===== config.mk =====
export PLATFORM = ihp-sg13g2
export DESIGN_NAME = fifo_sync_ctrl_flat
export DESIGN_NICKNAME = d
export VERILOG_FILES = /design/src/rtl/fifo_sync_ctrl_if.sv /design/src/rtl/fifo_sync_ctrl.sv /design/src/flat_wrapper.sv
export SDC_FILE = /design/constraint.sdc
export NUM_CORES = 1
export LEC_CHECK = 0
export BUFFER_PORTS_ARGS = -buffer_cell sg13g2_buf_4
export CORE_MARGIN = 24
export CORE_UTILIZATION = 55
export DETAILED_ROUTE_END_ITERATION = 12
export PLACE_DENSITY = 0.75
export SETUP_SLACK_MARGIN = 0.1
export SLEW_MARGIN = 20
export SYNTH_ARGS = -nofsm -noshare
export SYNTH_HDL_FRONTEND = slang
export SYNTH_SLANG_ARGS = --single-unit

===== constraint.sdc =====
create_clock -name clk -period 1.3 [get_ports clk]
set_input_delay 0.13 -clock clk [delete_from_list [all_inputs] [get_ports clk]]
set_output_delay 0.13 -clock clk [all_outputs]
set_load 0.03 [all_outputs]

===== src/rtl/fifo_sync_ctrl_if.sv =====
// Handshake bundle for the single-clock FIFO. The producer/consumer side takes
// the master view and the FIFO takes the slave view.
interface fifo_sync_ctrl_if #(
    parameter int DATA_WIDTH = 8,
    parameter int ADDR_WIDTH = 4
);
    logic                  wr_en;
    logic [DATA_WIDTH-1:0] wr_data;
    logic                  full;
    logic                  almost_full;
    logic                  rd_en;
    logic [DATA_WIDTH-1:0] rd_data;
    logic                  rd_valid;
    logic                  empty;
    logic                  almost_empty;
    logic [ADDR_WIDTH:0]   count;
    logic                  overflow;
    logic                  underflow;
    logic                  clr_err;

    modport master (
        output wr_en, wr_data, rd_en, clr_err,
        input  full, almost_full, rd_data, rd_valid, empty, almost_empty,
               count, overflow, underflow
    );

    modport slave (
        input  wr_en, wr_data, rd_en, clr_err,
        output full, almost_full, rd_data, rd_valid, empty, almost_empty,
               count, overflow, underflow
    );
endinterface


===== src/rtl/fifo_sync_ctrl.sv =====
// Single-clock FIFO with occupancy, almost flags, standard/FWFT read mode and
// sticky overflow/underflow. Writes to a full FIFO and reads from an empty one are rejected.
module fifo_sync_ctrl #(
    parameter int DATA_WIDTH = 8,
    parameter int ADDR_WIDTH = 4,
    parameter int FWFT       = 0,
    parameter int AF_THRESH  = 14,
    parameter int AE_THRESH  = 2
) (
    input logic             clk,
    input logic             rst,
    fifo_sync_ctrl_if.slave bus
);
    localparam int DEPTH = 2 ** ADDR_WIDTH;
    localparam logic [ADDR_WIDTH:0] DEPTH_C = (ADDR_WIDTH + 1)'(DEPTH);
    localparam logic [ADDR_WIDTH:0] AF_C    = (ADDR_WIDTH + 1)'(AF_THRESH);
    localparam logic [ADDR_WIDTH:0] AE_C    = (ADDR_WIDTH + 1)'(AE_THRESH);

    if (AF_THRESH < 1 || AF_THRESH > DEPTH) begin : g_bad_af
        $error("fifo_sync_ctrl: AF_THRESH out of range 1..DEPTH");
    end
    if (AE_THRESH < 0 || AE_THRESH > DEPTH - 1) begin : g_bad_ae
        $error("fifo_sync_ctrl: AE_THRESH out of range 0..DEPTH-1");
    end

    logic [DATA_WIDTH-1:0] mem [DEPTH];
    logic [ADDR_WIDTH-1:0] wr_ptr, rd_ptr;
    logic [ADDR_WIDTH:0]   cnt;
    logic                  ovf, unf;
    logic                  full_w, empty_w, wr_acc, rd_acc;

    assign full_w  = (cnt == DEPTH_C);
    assign empty_w = (cnt == '0);
    // No pass-through at the boundaries: full blocks the write, empty blocks the read.
    assign wr_acc  = bus.wr_en && !full_w;
    assign rd_acc  = bus.rd_en && !empty_w;

    // Storage is not reset; writes are suppressed while rst is high.
    always_ff @(posedge clk) begin
        if (!rst && wr_acc)
            mem[wr_ptr] <= bus.wr_data;
    end

    always_ff @(posedge clk) begin
        if (rst) begin
            wr_ptr <= '0;
            rd_ptr <= '0;
            cnt    <= '0;
            ovf    <= 1'b0;
            unf    <= 1'b0;
        end else begin
            if (wr_acc) wr_ptr <= wr_ptr + 1'b1;
            if (rd_acc) rd_ptr <= rd_ptr + 1'b1;
            unique case ({wr_acc, rd_acc})
                2'b10:   cnt <= cnt + 1'b1;
                2'b01:   cnt <= cnt - 1'b1;
                default: cnt <= cnt;
            endcase
            // A new rejection wins over a simultaneous clear.
            if (bus.wr_en && full_w)      ovf <= 1'b1;
            else if (bus.clr_err)         ovf <= 1'b0;
            if (bus.rd_en && empty_w)     unf <= 1'b1;
            else if (bus.clr_err)         unf <= 1'b0;
        end
    end

    if (FWFT != 0) begin : g_fwft
        assign bus.rd_data  = mem[rd_ptr];
        assign bus.rd_valid = !empty_w;
    end else begin : g_std
        logic [DATA_WIDTH-1:0] rd_data_q;
        logic                  rd_valid_q;

        always_ff @(posedge clk) begin
            if (rst) begin
                rd_data_q  <= '0;
                rd_valid_q <= 1'b0;
            end else begin
                rd_valid_q <= rd_acc;
                if (rd_acc) rd_data_q <= mem[rd_ptr];
            end
        end

        assign bus.rd_data  = rd_data_q;
        assign bus.rd_valid = rd_valid_q;
    end

    assign bus.count        = cnt;
    assign bus.full         = full_w;
    assign bus.empty        = empty_w;
    assign bus.almost_full  = (cnt >= AF_C);
    assign bus.almost_empty = (cnt <= AE_C);
    assign bus.overflow     = ovf;
    assign bus.underflow    = unf;
endmodule


===== src/flat_wrapper.sv =====
// flat-port wrapper written by rule: the top's interface ports become plain ports
module fifo_sync_ctrl_flat 
#(
    parameter int DATA_WIDTH = 8,
    parameter int ADDR_WIDTH = 4,
    parameter int FWFT       = 0,
    parameter int AF_THRESH  = 14,
    parameter int AE_THRESH  = 2
)
  (clk, rst, bus_wr_en, bus_wr_data, bus_rd_en, bus_clr_err, bus_full, bus_almost_full, bus_rd_data, bus_rd_valid, bus_empty, bus_almost_empty, bus_count, bus_overflow, bus_underflow);
  fifo_sync_ctrl_if #(.DATA_WIDTH(DATA_WIDTH), .ADDR_WIDTH(ADDR_WIDTH)) bus_i ();
  input logic clk;
  input logic rst;
  input wire logic [$bits(bus_i.wr_en)-1:0] bus_wr_en;
  input wire logic [$bits(bus_i.wr_data)-1:0] bus_wr_data;
  input wire logic [$bits(bus_i.rd_en)-1:0] bus_rd_en;
  input wire logic [$bits(bus_i.clr_err)-1:0] bus_clr_err;
  output wire logic [$bits(bus_i.full)-1:0] bus_full;
  output wire logic [$bits(bus_i.almost_full)-1:0] bus_almost_full;
  output wire logic [$bits(bus_i.rd_data)-1:0] bus_rd_data;
  output wire logic [$bits(bus_i.rd_valid)-1:0] bus_rd_valid;
  output wire logic [$bits(bus_i.empty)-1:0] bus_empty;
  output wire logic [$bits(bus_i.almost_empty)-1:0] bus_almost_empty;
  output wire logic [$bits(bus_i.count)-1:0] bus_count;
  output wire logic [$bits(bus_i.overflow)-1:0] bus_overflow;
  output wire logic [$bits(bus_i.underflow)-1:0] bus_underflow;
  assign bus_i.wr_en = bus_wr_en;
  assign bus_i.wr_data = bus_wr_data;
  assign bus_i.rd_en = bus_rd_en;
  assign bus_i.clr_err = bus_clr_err;
  assign bus_full = bus_i.full;
  assign bus_almost_full = bus_i.almost_full;
  assign bus_rd_data = bus_i.rd_data;
  assign bus_rd_valid = bus_i.rd_valid;
  assign bus_empty = bus_i.empty;
  assign bus_almost_empty = bus_i.almost_empty;
  assign bus_count = bus_i.count;
  assign bus_overflow = bus_i.overflow;
  assign bus_underflow = bus_i.underflow;
  fifo_sync_ctrl #(.DATA_WIDTH(DATA_WIDTH), .ADDR_WIDTH(ADDR_WIDTH), .FWFT(FWFT), .AF_THRESH(AF_THRESH), .AE_THRESH(AE_THRESH)) u_core (.clk(clk), .rst(rst), .bus(bus_i));
endmodule

==> results.py, run 1 <==
metrics = {
    "critical_path": {
        "crit_buf_inv": 3,
        "crit_path_top_delay_cell": "dfrbpq_2",
        "critPathLaunchType": "register",
        "crit_cells": 7,
        "critPathCaptureType": "register",
        "crit_fanout": 8,
        "cp_cell_sequence": "or4_1 -> buf_1 -> o21ai_1 -> buf_2 -> nor4_2 -> buf_8 -> mux2_1",
        "max_stage_delay_ns": 0.20,
        "critPathKind": "reg2reg",
        "r2r_cells": 7,
        "required_ns": 1.55,
        "cp_top_family": "buffers and inverters",
        "critPathArrivalTime_ns": 1.50,
    },
    "run_status": {
        "violations": "max-fanout violations",
        "status": "finished, violations left",
    },
    "floorplanning": {
        "chipHeight_um": 203,
        "initial_core_util_pct": 56.4,
        "core_area_um2": 23400,
        "die_area_um2": 41100,
        "n_tap_cell": 0,
        "row_count": 40,
        "die_w_um": 203,
        "ios": 33,
    },
    "sta": {
        "fmax_mhz": 797,
        "fin_skew_ns": 0.00638,
        "slew_headroom_pct": 90.3,
        "drv_fanout": 1,
        "setup_viol": 0,
        "grt_setup_unrepaired": "true",
        "period_needed_ns": 1.25,
        "finalMaxSlewViolations": 0,
        "worst_pin_slew_ns": 0.244,
        "whs_ns": 0.0541,
        "final_hold_viol_count": 0,
        "finalCritPeriodShare_pct": 96.5,
        "timing.final.ws_setup_ns": 0.0461,
        "setup_tns_ns": 0,
    },
    "synth": {
        "yosysSeqAreaShare_pct": 56.5,
        "synth_top_area_share_pct": 56.5,
        "synth.largest_area_cell": "dfrbpq_1",
        "syn_avg_cell_area_um2": 25.0,
        "yosysWarnings": 1,
        "synth_area_leaders": "dfrbpq_1 (57%), mux2_1 (18%), mux4_1 (9.3%), a22oi_1 (1.6%), buf_1 (1.5%)",
        "synth_cell_type_count": 29,
        "syn_inst": 528,
        "synth.ff_latch_count": 152,
        "synth.cell_area_um2": 13200,
    },
    "clock_tree": {
        "clock_latency_ns": 0.37,
        "cts_root_buffer": "buf_8",
        "clk_path_buf_depth": 3,
        "cts_tree": "built",
        "clock_sinks": 152,
        "cts.clk_slew.worst_paths_ns": 0.03,
        "h-tree-depth": 5,
        "cts_buffers": 49,
    },
    "global_routing": {
        "grt_pass1_wl_um": 35800,
        "grt_max_degree": 17,
        "grt_pass1_vias": 5018,
        "grt_antenna_before_repair": 0,
        "overflow": 0,
        "grt_usage_pct": 7.64,
    },
    "worst_hold_path": {
        "min_path_type": "in2reg",
        "worstHoldPathCells": 4,
    },
    "cells_and_area": {
        "diodes": 0,
        "layout_commonest_cell": "tiehi",
        "area_growth_pct": 30.7,
        "final_cell_mix": "tiehi (152), dfrbpq_1 (147), mux2_1 (134)",
        "layout-drive-gt1-share_pct": 19.3,
        "nets": 821,
    },
    "detailed_routing": {
        "drt-initial-drc-count": 246,
        "viasPerCell": 5.93,
        "wl_metal3_um": 9460,
        "wirelength_metal2_um": 13400,
        "wl_metal4_um": 744,
        "routed_wirelength_um": 23600,
        "first_pass_iters": 4,
        "drtAntennaViolNets": 0,
        "drc_errors": 0,
        "routedWlPerCell_um": 29.0,
        "vias": 4825,
    },
    "power": {
        "vdd_drop_max_mv": 24.2,
        "power_density_nw_per_um2": 880,
        "p_leak_nw": 540,
    },
    "placement": {
        "dpl.hpwl_um": 16500,
        "dp_slack_ns": 0.0519,
        "gp_congestion": 0.516,
        "io_buffers": 32,
    },
    "run": {
        "cap_violations": 0,
    },
}
[final timing paths]
check | to | slack, ns | start
max | u_core.mem[2][3] | 0.05 | u_core.bus.count[2]
min | u_core.wr_ptr[3] | 0.05 | rst
max reg2reg | u_core.mem[2][3] | 0.05 | u_core.bus.count[2]
min reg2reg | u_core.bus.rd_data[5] | 0.30 | u_core.bus.rd_data[5]
[what timing repair did]
item                                    4_1_cts  5_1_grt
hold endpoints to repair                     24        0
setup buffers                                 9        9
endpoints found under the setup margin       30       99
gates resized for setup                      16       55
gates cloned                                  0        0
pin swaps                                     2       14
hold buffers                                 11        0
[stage by stage]
step / area, um2 / instances / utilization [%] / power [mW]
final: 17200 / 814 / 73.7 / 15.1
after global routing: 17200 / 814 / 73.7 / 15.6
after floorplan: 14300 / 679 / - / 8.70
after detailed placement: 14900 / 728 / 63.6 / 9.32
after global placement: 14900 / 728 / 63.6 / 9.27
after CTS: 16800 / 805 / 71.7 / 14.8
[power breakdown]
group          switching [mW]  internal (mW)  total [mW]
clock network            1.58           3.66        5.25
logic                    1.19           1.54        2.72
registers               0.194           6.98        7.17
total                    2.96           12.2        15.1
[cell families (layout without fill, tap and decap cells)]
family / Yosys count / after routing / synth area share [%]
and+or+nand+nor: 81 / 81 / 5.58
muxes: 166 / 166 / 27.7
AOI/OAI and AO/OA: 54 / 54 / 4.29
DFF: 152 / 152 / 56.5
other: 1 / 152 / 0.0551
buffers and inverters: 72 / 207 / 5.62
xor gates and xnor gates: 2 / 2 / 0.220
[area by class of cell]
type	instances	area, um2
flip-flops and latches	152	7460
fillers	885	6160
multi-input cells	303	5100
repair buffers	140	1950
clock buffers	49	1500
tie cells	152	1100
inverters	10	54.4
clock inverters	8	43.5
[tightest hold or removal path: stages]
cell     delay (ns)
buf_4          0.08
inv_1          0.07
nand2_1        0.05
o21ai_1        0.05
[cells in the mapped netlist]
cell type	n
dfrbpq_1	152
mux2_1	134
mux4_1	32
buf_1	27
a22oi_1	19
nor2_1	17
buf_2	15
nand3_1	15
a21oi_1	14
buf_4	13
nand2_1	12
a21o_1	10
inv_1	10
o21ai_1	10
buf_8	7
nor2b_1	7
nand4_1	6
nor3_1	6
nor4_1	4
or2_1	4
and2_1	3
nand3b_1	2
or4_1	2
xnor2_1	2
a21oi_2	1
nand2b_1	1
nor4_2	1
or3_1	1
tiehi	1
[flip-flops by register name, indices dropped and copies added, names as in the netlist]
name	cells
u_core.bus.overflow	1
u_core.wr_ptr	4
u_core.mem	128
u_core.bus.count	5
u_core.bus.rd_valid	1
u_core.rd_ptr	4
u_core.bus.rd_data	8
u_core.bus.underflow	1
[layer usage]
layer	global-route usage, %	part of all wire, %
Metal2	20.4	57
Metal3	11.1	40
Metal4	0.191	3.1
Metal5	0	0.25
(Power assumes the default switching activity.)
==> run 2, diff against run 1 <==
Settings changed: CORE_ASPECT_RATIO set to 1.2.
==> run 2 against run 1 <==
Against the previous run: setup slack got worse by 0.019 ns; sequential power about the same; via count rose by 3.6%; first-iteration DRC count increased by 27%; total power rose by 0.21%; flip-flop and latch count stayed put; clock skew up 0.010 ns; register-to-register slack got worse by 0.02 ns; hold slack gained 0.069 ns; the run still ends with max-fanout violations unresolved; critical path depth up 4; cell area decreased by 0.14%.
==> results.py, run 2 (synthesis gave the netlist of run 1 again) <==
metrics = {
    "power": {
        "p_clk_share_pct": 34.9,
        "power_frac_seq_pct": 47.4,
        "switching_share_pct": 20.1,
        "pwr-share-comb_pct": 17.7,
        "p_leak_nw": 553,
        "p_int_mw": 12.1,
        "vdd_drop_max_mv": 20.0,
        "p_sw_mw": 3.04,
        "power_density_nw_per_um2": 883,
    },
    "global_routing": {
        "grt_pass1_vias": 5064,
        "grt_antenna_before_repair": 0,
        "grt_max_degree": 17,
        "grt_pass1_wl_um": 37400,
        "grt_usage_pct": 8.06,
        "overflow": 0,
    },
    "cells_and_area": {
        "utilization_pct": 73.2,
        "final_cell_mix": "tiehi (152), dfrbpq_1 (146), mux2_1 (134)",
        "multi_input_area_um2": 5080,
        "layout-drive-gt1-share_pct": 18.0,
        "largest_register_ffs": 128,
        "fill_cells": 867,
        "largest_register": "u_core.mem",
        "design_area_um2": 17200,
        "nets": 828,
        "layout_commonest_cell": "tiehi",
        "regArea_um2": 7460,
        "area_growth_pct": 30.5,
        "fin_cells": 821,
        "diodes": 0,
    },
    "critical_path": {
        "timing.rr.start": "u_core.bus.count[1]",
        "r2r_cells": 11,
        "crit_fanout": 4,
        "critPathKind": "reg2reg",
        "critPathLaunchType": "register",
        "critPathArrivalTime_ns": 1.53,
        "reg2reg_slack_ns": 0.03,
        "r2r-end": "u_core.bus.overflow",
        "critPathCaptureType": "register",
        "required_ns": 1.55,
    },
    "sta": {
        "worst_pin_slew_ns": 0.241,
        "finalMaxSlewViolations": 0,
        "slew_headroom_pct": 90.4,
        "fin_skew_ns": 0.0168,
        "drv_fanout": 1,
        "final_hold_viol_count": 0,
        "grt_setup_unrepaired": "true",
        "fmax_mhz": 786,
        "period_needed_ns": 1.27,
        "finalCritPeriodShare_pct": 97.9,
        "setup_viol": 0,
    },
    "run_status": {
        "status": "finished, violations left",
        "violations": "max-fanout violations",
    },
    "worst_hold_path": {
        "min_path_type": "in2reg",
        "min_to": "u_core.wr_ptr[3]",
        "min_from": "rst",
        "worstHoldPathCells": 4,
    },
    "detailed_routing": {
        "routed_wirelength_um": 25100,
        "drtAntennaViolNets": 0,
        "first_pass_iters": 5,
        "viasPerCell": 6.09,
        "drc_errors": 0,
        "drt-initial-drc-count": 312,
        "vias": 4998,
        "routedWlPerCell_um": 30.5,
    },
    "floorplanning": {
        "row_count": 44,
        "n_tap_cell": 0,
        "ios": 33,
        "die_w_um": 189,
        "initial_core_util_pct": 56.1,
        "chipHeight_um": 218,
        "core_area_um2": 23500,
        "die_area_um2": 41200,
    },
    "clock_tree": {
        "clk_path_buf_depth": 3,
        "clock_sinks": 152,
        "cts_tree": "built",
        "cts_root_buffer": "buf_8",
        "cts_buffers": 49,
        "clock_latency_ns": 0.38,
        "cts.clk_slew.worst_paths_ns": 0.03,
        "h-tree-depth": 5,
    },
    "placement": {
        "io_buffers": 32,
        "place_inst": 721,
        "postPlaceCellArea_um2": 14900,
        "dpl.hpwl_um": 16700,
        "gp_congestion": 0.520,
    },
    "run": {
        "cap_violations": 0,
    },
}
==> run 2: power by group through the flow <==
stage               clock network, mW  registers (mW)  logic [mW]
floorplan                           0            7.28        1.42
global placement                    0            7.22        2.11
detailed placement                  0            7.25        2.14
CTS                              5.31            7.19        2.35
global route                     5.55            7.23        2.86
finish                           5.30            7.19        2.69
==> run 2: routing by layer <==
metal | share of wire [%] | wire length [um] | track usage, %
Metal2 | 56 | 14100 | 21.9
Metal4 | 4.3 | 1080 | 0.353
Metal5 | 0.056 | 14 | 0
Metal3 | 39 | 9890 | 11.2
==> run 2: worst max-delay path: stages, from the launching register on <==
cell and delay, ns:
dfrbpq_2 0.20, or4_1 0.27, buf_8 0.11, nor2_2 0.08, buf_1 0.08, buf_1 0.06, buf_1 0.06, buf_1 0.07
buf_1 0.06, buf_1 0.06, a22oi_1 0.05, nor2_1 0.05
==> run 2: timing repair <==
| action | CTS | global route |
|---|---|---|
| gates cloned | 0 | 0 |
| endpoints found under the hold margin | 21 | 0 |
| setup buffers | 14 | 19 |
| pin swaps | 2 | 14 |
| hold buffers | 10 | 0 |
| gates resized for setup | 17 | 33 |
| endpoints found under the setup margin | 37 | 145 |
==> run 2: worst max path at each step <==
stage	from	depth (start not counted)	end
floorplan	u_core.bus.count[0]	8	u_core.mem[10][0]
global placement	rst	7	u_core.rd_ptr[2]
detailed placement	u_core.bus.count[1]	6	u_core.mem[6][0]
CTS	u_core.bus.count[0]	4	bus_full
global route	u_core.bus.count[1]	8	u_core.wr_ptr[1]
finish	u_core.bus.count[1]	11	u_core.bus.overflow
==> run 2: cell type report <==
cell class	instances	area share [%]
sequential	152	43.4
multi-input combinational	303	29.5
timing repair buffer	147	11.3
clock buffer	49	8.75
tie	152	6.42
inverter	10	0.317
clock inverter	8	0.253
==> run 2: per-stage QoR <==
step	setup TNS, ns	hold slack (ns)	setup WS, ns	power [mW]
after floorplan	0	0.291	0.102	8.70
after global placement	0	0.296	0.0576	9.33
after detailed placement	0	0.304	0.0604	9.38
after CTS	0	0.0368	0.0592	14.8
after global routing	-0.637	0.105	-0.0584	15.6
final	0	0.123	0.0273	15.2
